===== src/rtl/imem_boot_loader.sv =====
// Boot loader: receives a big-endian length-prefixed byte stream, writes it into
// instruction memory, and releases the core's reset once the image is complete.
module imem_boot_loader #(
    parameter int          IMEM_DEPTH_WORDS = 256,
    parameter logic [31:0] BASE_ADDR        = 32'h0000_0000,
    parameter int          TIMEOUT_CYCLES   = 1000000
) (
    input  logic        clk,
    input  logic        rst_n,
    input  logic        in_valid,
    input  logic [7:0]  in_data,
    output logic        in_ready,
    output logic        imem_wr_en,
    output logic [31:0] imem_wr_addr,
    output logic [31:0] imem_wr_data,
    output logic        cpu_rst_n,
    output logic        load_done,
    output logic        load_err,
    output logic [15:0] words_loaded
);

    localparam logic [31:0] DEPTH_W   = 32'(IMEM_DEPTH_WORDS);
    localparam logic [31:0] TIMEOUT_W = 32'(TIMEOUT_CYCLES);

    typedef enum logic [1:0] {HDR, DATA, DONE, ERR} state_t;

    state_t      state_reg;
    logic [1:0]  byte_idx_reg;
    logic [23:0] shift_reg;
    logic [31:0] word_count_reg;
    logic [31:0] idle_cnt_reg;

    logic        accept;
    logic [31:0] assembled;
    logic [31:0] idle_next;
    logic        idle_active;
    logic        last_word;
    logic [31:0] word_addr;

    assign accept      = in_valid && in_ready;
    assign assembled   = {shift_reg, in_data};
    assign idle_next   = idle_cnt_reg + 32'd1;
    assign idle_active = ((state_reg == HDR) && (byte_idx_reg != 2'd0)) || (state_reg == DATA);
    assign last_word   = ({16'h0000, words_loaded} + 32'd1) == word_count_reg;
    // No wrap: the header check guarantees k < IMEM_DEPTH_WORDS.
    assign word_addr   = BASE_ADDR + {14'h0000, words_loaded, 2'b00};

    always_ff @(posedge clk) begin
        if (!rst_n) begin
            state_reg      <= HDR;
            byte_idx_reg   <= 2'd0;
            shift_reg      <= 24'h0;
            word_count_reg <= 32'h0;
            idle_cnt_reg   <= 32'h0;
            in_ready       <= 1'b0;
            imem_wr_en     <= 1'b0;
            imem_wr_addr   <= BASE_ADDR;
            imem_wr_data   <= 32'h0;
            cpu_rst_n      <= 1'b0;
            load_done      <= 1'b0;
            load_err       <= 1'b0;
            words_loaded   <= 16'h0;
        end else begin
            imem_wr_en <= 1'b0;
            unique case (state_reg)
                HDR, DATA: begin
                    in_ready <= 1'b1;
                    if (accept) begin
                        idle_cnt_reg <= 32'h0;
                        byte_idx_reg <= byte_idx_reg + 2'd1;
                        shift_reg    <= assembled[23:0];
                        if (byte_idx_reg == 2'd3) begin
                            if (state_reg == HDR) begin
                                word_count_reg <= assembled;
                                if (assembled == 32'h0) begin
                                    state_reg <= DONE;
                                    in_ready  <= 1'b0;
                                    load_done <= 1'b1;
                                    cpu_rst_n <= 1'b1;
                                end else if (assembled > DEPTH_W) begin
                                    state_reg <= ERR;
                                    in_ready  <= 1'b0;
                                    load_err  <= 1'b1;
                                end else begin
                                    state_reg <= DATA;
                                end
                            end else begin
                                imem_wr_en   <= 1'b1;
                                imem_wr_data <= assembled;
                                imem_wr_addr <= word_addr;
                                words_loaded <= words_loaded + 16'd1;
                                // Final write and reset release land together.
                                if (last_word) begin
                                    state_reg <= DONE;
                                    in_ready  <= 1'b0;
                                    load_done <= 1'b1;
                                    cpu_rst_n <= 1'b1;
                                end
                            end
                        end
                    end else if (idle_active) begin
                        if (idle_next >= TIMEOUT_W) begin
                            state_reg <= ERR;
                            in_ready  <= 1'b0;
                            load_err  <= 1'b1;
                        end else begin
                            idle_cnt_reg <= idle_next;
                        end
                    end
                end
                DONE: in_ready <= 1'b0;
                ERR:  in_ready <= 1'b0;
                default: state_reg <= ERR;
            endcase
        end
    end

endmodule


===== config.mk =====
export PLATFORM = asap7
export DESIGN_NAME = imem_boot_loader
export DESIGN_NICKNAME = d
export VERILOG_FILES = /design/src/rtl/imem_boot_loader.sv
export SDC_FILE = /design/constraint.sdc
export NUM_CORES = 1
export LEC_CHECK = 0
export ABC_AREA = 1
export BUFFER_PORTS_ARGS = -buffer_cell BUFx4_ASAP7_75t_R
export CORE_MARGIN = 1
export CORE_UTILIZATION = 55
export CORNER = BC
export DETAILED_ROUTE_END_ITERATION = 7
export PLACE_DENSITY = 0.85
export SETUP_SLACK_MARGIN = 20.0
export SLEW_MARGIN = 15
export SYNTH_ARGS = -nofsm -noshare
export SYNTH_HDL_FRONTEND = slang
export SYNTH_SLANG_ARGS = --single-unit
export TNS_END_PERCENT = 1

===== constraint.sdc =====
# times in ps, capacitances in fF
create_clock -name clk -period 442 [get_ports clk]
set_input_delay 22.1 -clock clk [delete_from_list [all_inputs] [get_ports clk]]
set_output_delay 22.1 -clock clk [all_outputs]
set_load 3 [all_outputs]

==> impl_metrics.json, run 1 <==
{
  "period_needed_ps": 347.1,
  "synth.area.top_cells": "DFFHQNx1 36%, OA21x2 14%, NAND2x1 9.1%",
  "via_count": 8507,
  "m3_usage_pct": 20.43,
  "io-pin-count": 96,
  "numCtsBuffers": 17,
  "area_delta_synth_final_pct": 12.06,
  "die_x_um": 17.26,
  "cp_max_fo": 32,
  "cts_resized": 0,
  "drive_above_1_share_pct": 38.41,
  "timing.rr.start": "idle_cnt_reg[0]",
  "synthCells": 1034,
  "rsz0062_at_grt": "no",
  "first_pass_iters": 4,
  "gr-usage-all-layers_pct": 9.679,
  "outcome": "complete, no violations",
  "synth_area_um2": 128.2,
  "synth_seq_cells": 160,
  "ir_worst_vdd_mv": 4.475,
  "p_leak_uw": 0.09901,
  "instances_no_fill": 1229,
  "grt.m4_usage_pct": 2.461,
  "fill_cells": 1106,
  "rrSetupSlack_ps": 95,
  "synth.avg_cell_area_um2": 0.1239,
  "core-area_um2": 230.2,
  "startpoint_type": "flop",
  "cts.sink_count": 160,
  "min_from": "in_data[1]",
  "multi_input_area_um2": 69.79,
  "drc": 0,
  "yosysWarnings": 1,
  "reg2reg_depth": 12,
  "synthArstFlopShare_pct": 0,
  "ys.flop_type": "DFFHQNx1",
  "io_buffers": 79,
  "htreeDepth": 4,
  "ys_types": 29,
  "clkLatencyLatePin_ps": 63,
  "hold_viol": 0,
  "tightest_slew_ps": 214.8,
  "post-place-ws_ps": 99.97,
  "slew_headroom_pct": 32.87,
  "fmax_ghz": 2.881,
  "crit_required_ps": 495,
  "grt_pass1_vias": 8086,
  "ys_seq_area_share_pct": 36.41,
  "drv_slew": 0,
  "first_iter_violations": 166,
  "fin_crit_sh_pct": 78.53,
  "cts_hold_buf": 16,
  "holdPathEnd": "imem_wr_data[1]",
  "clock_skew_ps": 5.047,
  "use_m2_pct": 21.80,
  "gp_congestion": 0.6000,
  "cap_violations": 0,
  "diodes": 0,
  "die_area_um2": 298.0,
  "synth_top_area_share_pct": 36.41,
  "ant_nets": 0,
  "holdCritPathClass": "primary input to flop",
  "routed_wl_mm": 2.361,
  "fp-row-count": 56,
  "overflow": 0,
  "critPathKind": "flop to flop",
  "synth_top_cells_by_count": "172 x OA21x2, 160 x DFFHQNx1, 150 x INVx1",
  "worstSetupEndpointType": "flop",
  "post-cts-setup-buffers": 0,
  "viasPerCell": 6.922,
  "setup_violations": 0,
  "yosysTopAreaCell": "DFFHQNx1",
  "r2r_end": "idle_cnt_reg[21]",
  "grt_max_degree": 93,
  "synth.most_common_cell": "OA21x2",
  "hold_depth": 4,
  "die_y_um": 17.26,
  "final.setup.tns_ps": 0,
  "placed_cells": 1182,
  "clk_pin_slew_ps": 13,
  "fin_nets": 1116,
  "grt_busiest_layer": "M2",
  "cts_tree": "done",
  "p_per_area_nw_per_um2": 8707,
  "cp_data_arrival_time_ps": 401,
  "cts_root_buf": "BUFx4",
  "wire_per_inst_um": 1.921,
  "cts_buffer_depth": 2,
  "hpwl_mm": 1.675,
  "seqCellArea_um2": 46.66,
  "finalWorstSetupSlack_ps": 94.92,
  "initial_core_util_pct": 55.66,
  "grt_pass1_wl_mm": 3.833
}
==> logic make-up after synthesis <==
| kind of cell | synth area share, % |
|---|---|
| AND/OR/NAND/NOR | 25.51 |
| buffers and inverters | 9.147 |
| XOR/XNOR | 4.881 |
| flip-flops | 36.41 |
| other | 0.03413 |
| AO/OA/AOI/OAI | 24.03 |
==> report_power, final <==
group          total [uW]  internal (uW)  switching (uW)
sequential            567            559            7.28
clock                 574            338             236
combinational         110           39.7            69.8
total                1250            937             313
==> through the flow <==
step | hold slack [ps] | util (%) | instance area, um2 | total power [uW]
6_report | 6.720 | 62.37 | 143.6 | 1251
3_5_place_dp | 36.52 | 59.03 | 135.9 | 690.0
5_1_grt | 3.603 | 62.37 | 143.6 | 1275
4_1_cts | 2.835 | 62.37 | 143.6 | 1254
3_3_place_gp | 36.21 | 59.03 | 135.9 | 689.3
2_1_floorplan | 27.67 | - | 128.8 | 683.8
==> layout make-up <==
| class | instances | share of cell area, % |
|---|---|---|
| sequential | 160 | 32.49 |
| clock inverter | 9 | 1.076 |
| tie | 16 | 0.4873 |
| timing repair buffer | 103 | 6.954 |
| multi-input combinational | 655 | 48.60 |
| tap | 112 | 2.274 |
| clock buffer | 22 | 3.472 |
| inverter | 152 | 4.650 |
==> worst max-delay path: stages, from the launching register on <==
cell and delay, ps:
DFFHQNx1 53, NOR2x2 25, NAND2x2 24, NOR2x2 20, NAND2x2 17, XOR2x2 25, NOR2x1 10, AND2x2 17
NAND2x1 7, AOI21x1 14, NOR3x1 20, NOR2x2 56, AND3x4 35
==> routing by layer <==
layer	up-vias	part of all wire [%]	wire length (um)
M1	3422	-	-
M2	4607	38	895
M3	399	52	1220
M4	79	7.6	180
M5	0	2.7	64
M6	0	0	0
M7	-	0	0
==> layout by cell type, fill, tap and decap left out, types with 6 or more instances in the layout <==
cell type  netlist  layout
AND2x2          24      24
AND3x1           6       6
AND3x4          12      12
AO21x1          10      10
AOI21x1         40      40
BUFx10           0      16
BUFx2           62      17
BUFx3            1       7
BUFx4            0      80
DFFHQNx1       160     160
INVx1          150     150
NAND2x1        134     133
NAND3x1         19      19
NOR2x1         100     100
OA211x2         34      34
OA21x2         172     172
OAI21x1         32      32
TIELOx1          1      16
XNOR2x2          6       6
XOR2x2          33      33
==> how the worst max path moves through the flow <==
stage          cells after the start             from                to
4_1_cts                           12  idle_cnt_reg[0]  idle_cnt_reg[26]
2_1_floorplan                     13  idle_cnt_reg[0]  idle_cnt_reg[21]
6_report                          12  idle_cnt_reg[0]  idle_cnt_reg[21]
3_3_place_gp                      12  idle_cnt_reg[0]  idle_cnt_reg[31]
5_1_grt                           13  idle_cnt_reg[0]   idle_cnt_reg[8]
3_5_place_dp                      12  idle_cnt_reg[0]  idle_cnt_reg[22]
Power figures use the tool's default switching activity.
==> run 2, diff against run 1 <==
--- a/config.mk
+++ b/config.mk
@@ -5,13 +5,13 @@
 export SDC_FILE = /design/constraint.sdc
 export NUM_CORES = 1
 export LEC_CHECK = 0
-export ABC_AREA = 1
+export ABC_AREA = 0
 export BUFFER_PORTS_ARGS = -buffer_cell BUFx4_ASAP7_75t_R
 export CORE_MARGIN = 1
-export CORE_UTILIZATION = 55
+export CORE_UTILIZATION = 54
 export CORNER = BC
 export DETAILED_ROUTE_END_ITERATION = 7
-export PLACE_DENSITY = 0.85
+export PLACE_DENSITY = 0.87
 export SETUP_SLACK_MARGIN = 20.0
 export SLEW_MARGIN = 15
 export SYNTH_ARGS = -nofsm -noshare
==> constraint.sdc (replaced) <==
# times in ps, capacitances in fF
create_clock -name clk -period 283 [get_ports clk]
set_input_delay 14.15 -clock clk [delete_from_list [all_inputs] [get_ports clk]]
set_output_delay 14.15 -clock clk [all_outputs]
set_load 3 [all_outputs]
==> impl_metrics.json, run 2 <==
{
  "outcome": "complete, but fails checks",
  "violations": "negative setup slack",
  "clk_pin_slew_ps": 13,
  "final_common_cell": "DFFHQNx1",
  "ys.flop_type": "DFFHQNx1",
  "hpwl_mm": 1.700,
  "startpoint_type": "flop",
  "multi_input_area_um2": 60.65,
  "synth_seq_cells": 160,
  "wire_per_inst_um": 1.966,
  "cts_root_buf": "BUFx4",
  "cp_data_arrival_time_ps": 363,
  "ys_types": 35,
  "cap_violations": 0,
  "fin_crit_sh_pct": 110.5,
  "ir_worst_vdd_mv": 4.732,
  "m4_length_um": 247,
  "drive_above_1_share_pct": 41.02,
  "drc": 0,
  "holdPathEnd": "word_count_reg[0]",
  "gp_congestion": 0.5656,
  "cts_buffer_depth": 2,
  "fmax_ghz": 3.198,
  "worstSetupEndpointType": "flop",
  "reg2reg_depth": 8,
  "synth_top_cells_by_count": "160 x DFFHQNx1, 121 x INVx1, 117 x NAND2x1",
  "routed_wl_mm": 2.369,
  "overflow": 0,
  "synthArstFlopShare_pct": 0,
  "highest_layer": "M5",
  "synth.area.top_cells": "DFFHQNx1 39%, OA211x2 11%, NAND2x1 8.6%",
  "crit_required_ps": 334,
  "io_buffers": 79,
  "critPathKind": "flop to flop",
  "timing.rr.start": "idle_cnt_reg[1]",
  "placed_cells": 1151,
  "min_from": "in_data[0]",
  "drv_slew": 0,
  "ys_seq_area_share_pct": 39.30,
  "yosysWarnings": 1,
  "viasPerCell": 7.254,
  "synth.avg_cell_area_um2": 0.1274,
  "mostFrequentLayoutCells": "159 x DFFHQNx1, 121 x INVx1, 117 x NAND2x1, 111 x OA211x2, 91 x BUFx3",
  "die_y_um": 16.83,
  "fill_cells": 954,
  "seqCellArea_um2": 46.67,
  "die_x_um": 16.83,
  "grt_pass1_vias": 7966,
  "area_delta_synth_final_pct": 19.22,
  "synth_area_um2": 118.7,
  "rrSetupSlack_ps": -30,
  "synth.most_common_cell": "DFFHQNx1",
  "finalWorstSetupSlack_ps": -29.65,
  "first_pass_iters": 4,
  "instances_no_fill": 1205,
  "cp_max_fo": 6,
  "cts.sink_count": 160,
  "fp-row-count": 54,
  "via_count": 8741,
  "die_area_um2": 283.1,
  "grt_pass1_wl_mm": 3.788,
  "m2_length_um": 906,
  "numCtsBuffers": 17,
  "first_iter_violations": 239,
  "core-area_um2": 215.7,
  "clock_skew_ps": 4.743,
  "p_per_area_nw_per_um2": 13350,
  "power_uw": 1889,
  "placed_area_um2": 133.6,
  "diodes": 0,
  "yosysTopAreaCell": "DFFHQNx1",
  "wl_m3_mm": 1.166,
  "setup_violations": 33,
  "htreeDepth": 4,
  "stdcell_area_um2": 141.5,
  "r2r_end": "idle_cnt_reg[3]",
  "holdCritPathClass": "primary input to flop",
  "io-pin-count": 96,
  "hold_depth": 4,
  "period_needed_ps": 312.7,
  "cts_tree": "done",
  "gr-usage-all-layers_pct": 10.12,
  "initial_core_util_pct": 55.03,
  "fin_nets": 1096,
  "synth_top_area_share_pct": 39.30,
  "slew_headroom_pct": 49.36,
  "hold_viol": 0,
  "ant_nets": 0,
  "rsz0062_at_grt": "yes",
  "p_leak_uw": 0.1048,
  "grt_max_degree": 134,
  "synthCells": 932,
  "tightest_slew_ps": 162.0,
  "clkLatencyLatePin_ps": 64
}
[run 2: changes by cell type in the layout (fill, tap and decap cells not counted), sizes merged, moves of 26 or more]
cell,change
OR2,+42
OA21,-164
OR3,+34
INV,-29
BUF,+96
OR4,+26
XOR2,-28
AOI21,-27
OA211,+77
NOR2,-78
[run 2: cells by family (layout without fill, tap and decap cells)]
logic type / count (synthesis) / in the layout / share of synthesized area [%]
buffers and inverters: 202 / 352 / 9.740
flip-flops: 160 / 160 / 39.30
other: 1 / 16 / 0.03685
AND/OR/NAND/NOR: 336 / 336 / 26.66
AO/OA/AOI/OAI: 205 / 205 / 20.47
XOR/XNOR: 28 / 28 / 3.783
[run 2: final cells by class]
cell class | instances | area share [%]
clock inverters | 10 | 1.061
well taps | 108 | 2.225
inverters | 121 | 3.740
tie cells | 16 | 0.4945
multi-input cells | 569 | 42.86
repair buffers | 200 | 13.49
flip-flops and latches | 160 | 32.98
clock buffers | 21 | 3.163
[run 2: per-layer routing]
| layer | GRT usage (%) | up-vias |
|---|---|---|
| M5 | 2.396 | 0 |
| M3 | 20.31 | 571 |
| M1 | - | 3461 |
| M7 | 0 | - |
| M2 | 23.81 | 4643 |
| M6 | 0 | 0 |
| M4 | 2.729 | 66 |
[run 2: how the worst max path moves through the flow]
stage                                from              end  slack (ps)  cells after the start
after floorplan           idle_cnt_reg[2]  idle_cnt_reg[4]         -54                     12
after global routing      idle_cnt_reg[1]  idle_cnt_reg[4]         -32                      9
after detailed placement  idle_cnt_reg[3]  idle_cnt_reg[4]         -30                      9
final                     idle_cnt_reg[1]  idle_cnt_reg[3]         -30                      8
after global placement    idle_cnt_reg[3]  idle_cnt_reg[4]         -27                      9
after CTS                 idle_cnt_reg[4]  idle_cnt_reg[1]         -29                      9
[run 2: critical path: stages, from the launching register on]
cell and delay (ps):
DFFHQNx1 42, OR5x1 40, OR3x2 33, OR4x1 32, XOR2x2 21, OR5x1 39
OR5x1 40, OR5x1 37, NAND3x1 14
[run 2: repair_timing]
action / in CTS / in global routing
setup endpoints to repair: 37 / 37
pin swaps: 18 / 11
hold buffers: 18 / 0
resized for setup: 2 / 0
hold endpoints to repair: 30 / 0
setup buffers: 1 / 4
[run 2: report_power, final]
group	internal (uW)	leakage, uW	switching, uW
clock network	474	0.00517	373
logic	67.7	0.0732	83.7
registers	874	0.0264	16.0
[run 2: per-stage QoR]
step	setup TNS, ps	hold slack (ps)	worst slack, ps	utilization (%)
2_1_floorplan	-1394	25.23	-53.52	-
3_3_place_gp	-600.4	37.90	-27.24	61.94
3_5_place_dp	-693.3	38.38	-29.99	61.94
4_1_cts	-623.0	2.908	-28.52	65.44
5_1_grt	-817.9	2.340	-32.47	65.61
6_report	-687.4	5.107	-29.65	65.61
==> run 3, diff against run 2 <==
--- a/config.mk
+++ b/config.mk
@@ -5,13 +5,13 @@
 export SDC_FILE = /design/constraint.sdc
 export NUM_CORES = 1
 export LEC_CHECK = 0
-export ABC_AREA = 0
+export ABC_AREA = 1
 export BUFFER_PORTS_ARGS = -buffer_cell BUFx4_ASAP7_75t_R
 export CORE_MARGIN = 1
 export CORE_UTILIZATION = 54
 export CORNER = BC
 export DETAILED_ROUTE_END_ITERATION = 7
-export PLACE_DENSITY = 0.87
+export PLACE_DENSITY = 0.86
 export SETUP_SLACK_MARGIN = 20.0
 export SLEW_MARGIN = 15
 export SYNTH_ARGS = -nofsm -noshare
==> impl_metrics.json, run 3 (same netlist as run 1, synthesis figures left out) <==
{
  "outcome": "complete, but fails checks",
  "violations": "negative setup slack",
  "initial_core_util_pct": 55.27,
  "multi_input_area_um2": 70.09,
  "rsz0062_at_grt": "yes",
  "rrSetupSlack_ps": -7,
  "drc": 0,
  "final_common_cell": "OA21x2",
  "fin_nets": 1202,
  "die_y_um": 17.41,
  "post-route-util_pct": 65.47,
  "area_delta_synth_final_pct": 18.46,
  "die_area_um2": 302.9,
  "power_uw": 2006,
  "grt_pass1_wl_mm": 4.072,
  "ir_worst_vdd_mv": 7.698,
  "slew_headroom_pct": 42.91,
  "drv_slew": 0,
  "reg2reg_depth": 16,
  "r2r_end": "idle_cnt_reg[17]",
  "io_buffers": 79,
  "overflow": 0,
  "cp_max_fo": 20,
  "holdCritPathClass": "primary input to flop",
  "via_count": 9113,
  "holdPathEnd": "imem_wr_data[15]",
  "p_clk_share_pct": 45.9,
  "p_per_area_nw_per_um2": 13210,
  "clock_skew_ps": 5.408,
  "p_int_uw": 1502,
  "hold_depth": 3,
  "critPathSlowestCell": "DFFHQNx1",
  "power_switching_share_pct": 25.10,
  "tightest_slew_ps": 182.7,
  "cts_root_buf": "BUFx4",
  "fin_crit_sh_pct": 102.6,
  "core-area_um2": 231.9,
  "seqCellArea_um2": 46.69,
  "die_x_um": 17.41,
  "startpoint_type": "flop",
  "p_leak_uw": 0.1102,
  "finalWorstSetupSlack_ps": -7.484,
  "crit_required_ps": 333,
  "slowest_delay_ps": 46,
  "first_iter_violations": 194,
  "worst_path_dominant_cell_family": "simple AND/OR/NAND/NOR gates",
  "combinationalPowerShare_pct": 10.1,
  "fp-row-count": 56,
  "gr-usage-all-layers_pct": 10.26,
  "cts.sink_count": 160,
  "min_from": "rst_n",
  "fmax_ghz": 3.443,
  "p_switching_uw": 503.6,
  "clk_pin_slew_ps": 14,
  "period_needed_ps": 290.5,
  "viasPerCell": 6.925,
  "first_pass_iters": 4,
  "mostFrequentLayoutCells": "172 x OA21x2, 158 x DFFHQNx1, 149 x INVx1, 131 x NAND2x1, 97 x NOR2x1",
  "grt_pass1_vias": 8388,
  "fill_cells": 1092,
  "wire_per_inst_um": 1.913,
  "grt_max_degree": 70,
  "timing.rr.start": "idle_cnt_reg[8]",
  "worstSetupEndpointType": "flop",
  "crit_buf_inv": 4,
  "placed_cells": 1239,
  "hold_viol": 0,
  "routed_wl_mm": 2.518,
  "diodes": 0,
  "io-pin-count": 96,
  "cts_buffer_depth": 2,
  "setup_violations": 31,
  "post-place-ws_ps": -3.509,
  "clkLatencyLatePin_ps": 65,
  "ant_nets": 0,
  "critPathKind": "flop to flop",
  "drive_above_1_share_pct": 43.52,
  "cp_data_arrival_time_ps": 340,
  "hpwl_mm": 1.776,
  "cap_violations": 0,
  "gp_congestion": 0.6003,
  "cts_tree": "done",
  "numCtsBuffers": 17,
  "path_cells": "NOR2x1, NAND2x1, NOR2x1, BUFx3, NAND3x1, BUFx3, OAI21x1, NAND2x1, NAND2x1, NOR2x1, NAND3x1, NOR3x1, BUFx3, BUFx12f, NAND3x1, AOI21x1",
  "power_frac_seq_pct": 44.1,
  "instances_no_fill": 1316,
  "htreeDepth": 4
}
==> run 3: per-layer routing <==
metal / global-route usage [%] / vias up / wire length, um
M1: - / 3595 / -
M3: 22.09 / 498 / 1322
M4: 2.740 / 73 / 222
M2: 22.95 / 4947 / 918
M5: 1.805 / 0 / 54
M7: 0 / - / 0
M6: 0 / 0 / 0
==> run 3: repair_timing <==
action                                 in CTS  in global routing
pin swaps                                  13                  9
cloned                                      2                  0
resized for setup                          15                  2
setup endpoints to repair                  36                 37
endpoints found under the hold margin      26                  1
setup buffers                               9                  1
hold buffers                               32                  1
==> run 3: power groups by stage <==
| stage | logic [uW] | registers [uW] | clock network, uW |
|---|---|---|---|
| 6_report | 202 | 884 | 920 |
| 4_1_cts | 201 | 885 | 923 |
| 5_1_grt | 210 | 884 | 948 |
| 3_5_place_dp | 178 | 912 | 0 |
| 3_3_place_gp | 177 | 912 | 0 |
| 2_1_floorplan | 156 | 912 | 0 |
==> run 3: tightest hold or removal path, delay by kind of cell <==
family	cells	cell delay [ps]
buf+inv	1	29
compound gates	2	36
==> run 3: final cells by class <==
class	instances	share of cell area, %
Multi-Input combinational cell	655	46.16
Sequential cell	160	30.75
Tie cell	16	0.4610
Clock inverter	7	0.7203
Timing Repair Buffer	189	11.89
Clock buffer	25	3.457
Inverter	152	4.408
Tap cell	112	2.151
==> run 3: per-stage QoR <==
stage / setup TNS, ps / instance area, um2 / hold slack [ps]
floorplan: 0 / 128.9 / 19.72
global placement: -0.7025 / 141.3 / 38.21
detailed placement: -52.90 / 141.3 / 38.61
CTS: -0.1487 / 151.5 / 0.1585
global route: -376.0 / 151.8 / 7.717
finish: -101.4 / 151.8 / 4.856
==> run 3: how the worst max path moves through the flow <==
stage | slack, ps | depth (start not counted) | from | endpoint
final | -7 | 16 | idle_cnt_reg[8] | idle_cnt_reg[17]
after global routing | -15 | 16 | idle_cnt_reg[8] | idle_cnt_reg[17]
after CTS | -0.1 | 15 | idle_cnt_reg[8] | idle_cnt_reg[13]
after detailed placement | -4 | 14 | idle_cnt_reg[11] | idle_cnt_reg[23]
after global placement | -0.2 | 14 | idle_cnt_reg[11] | idle_cnt_reg[29]
after floorplan | 2 | 12 | idle_cnt_reg[0] | idle_cnt_reg[21]
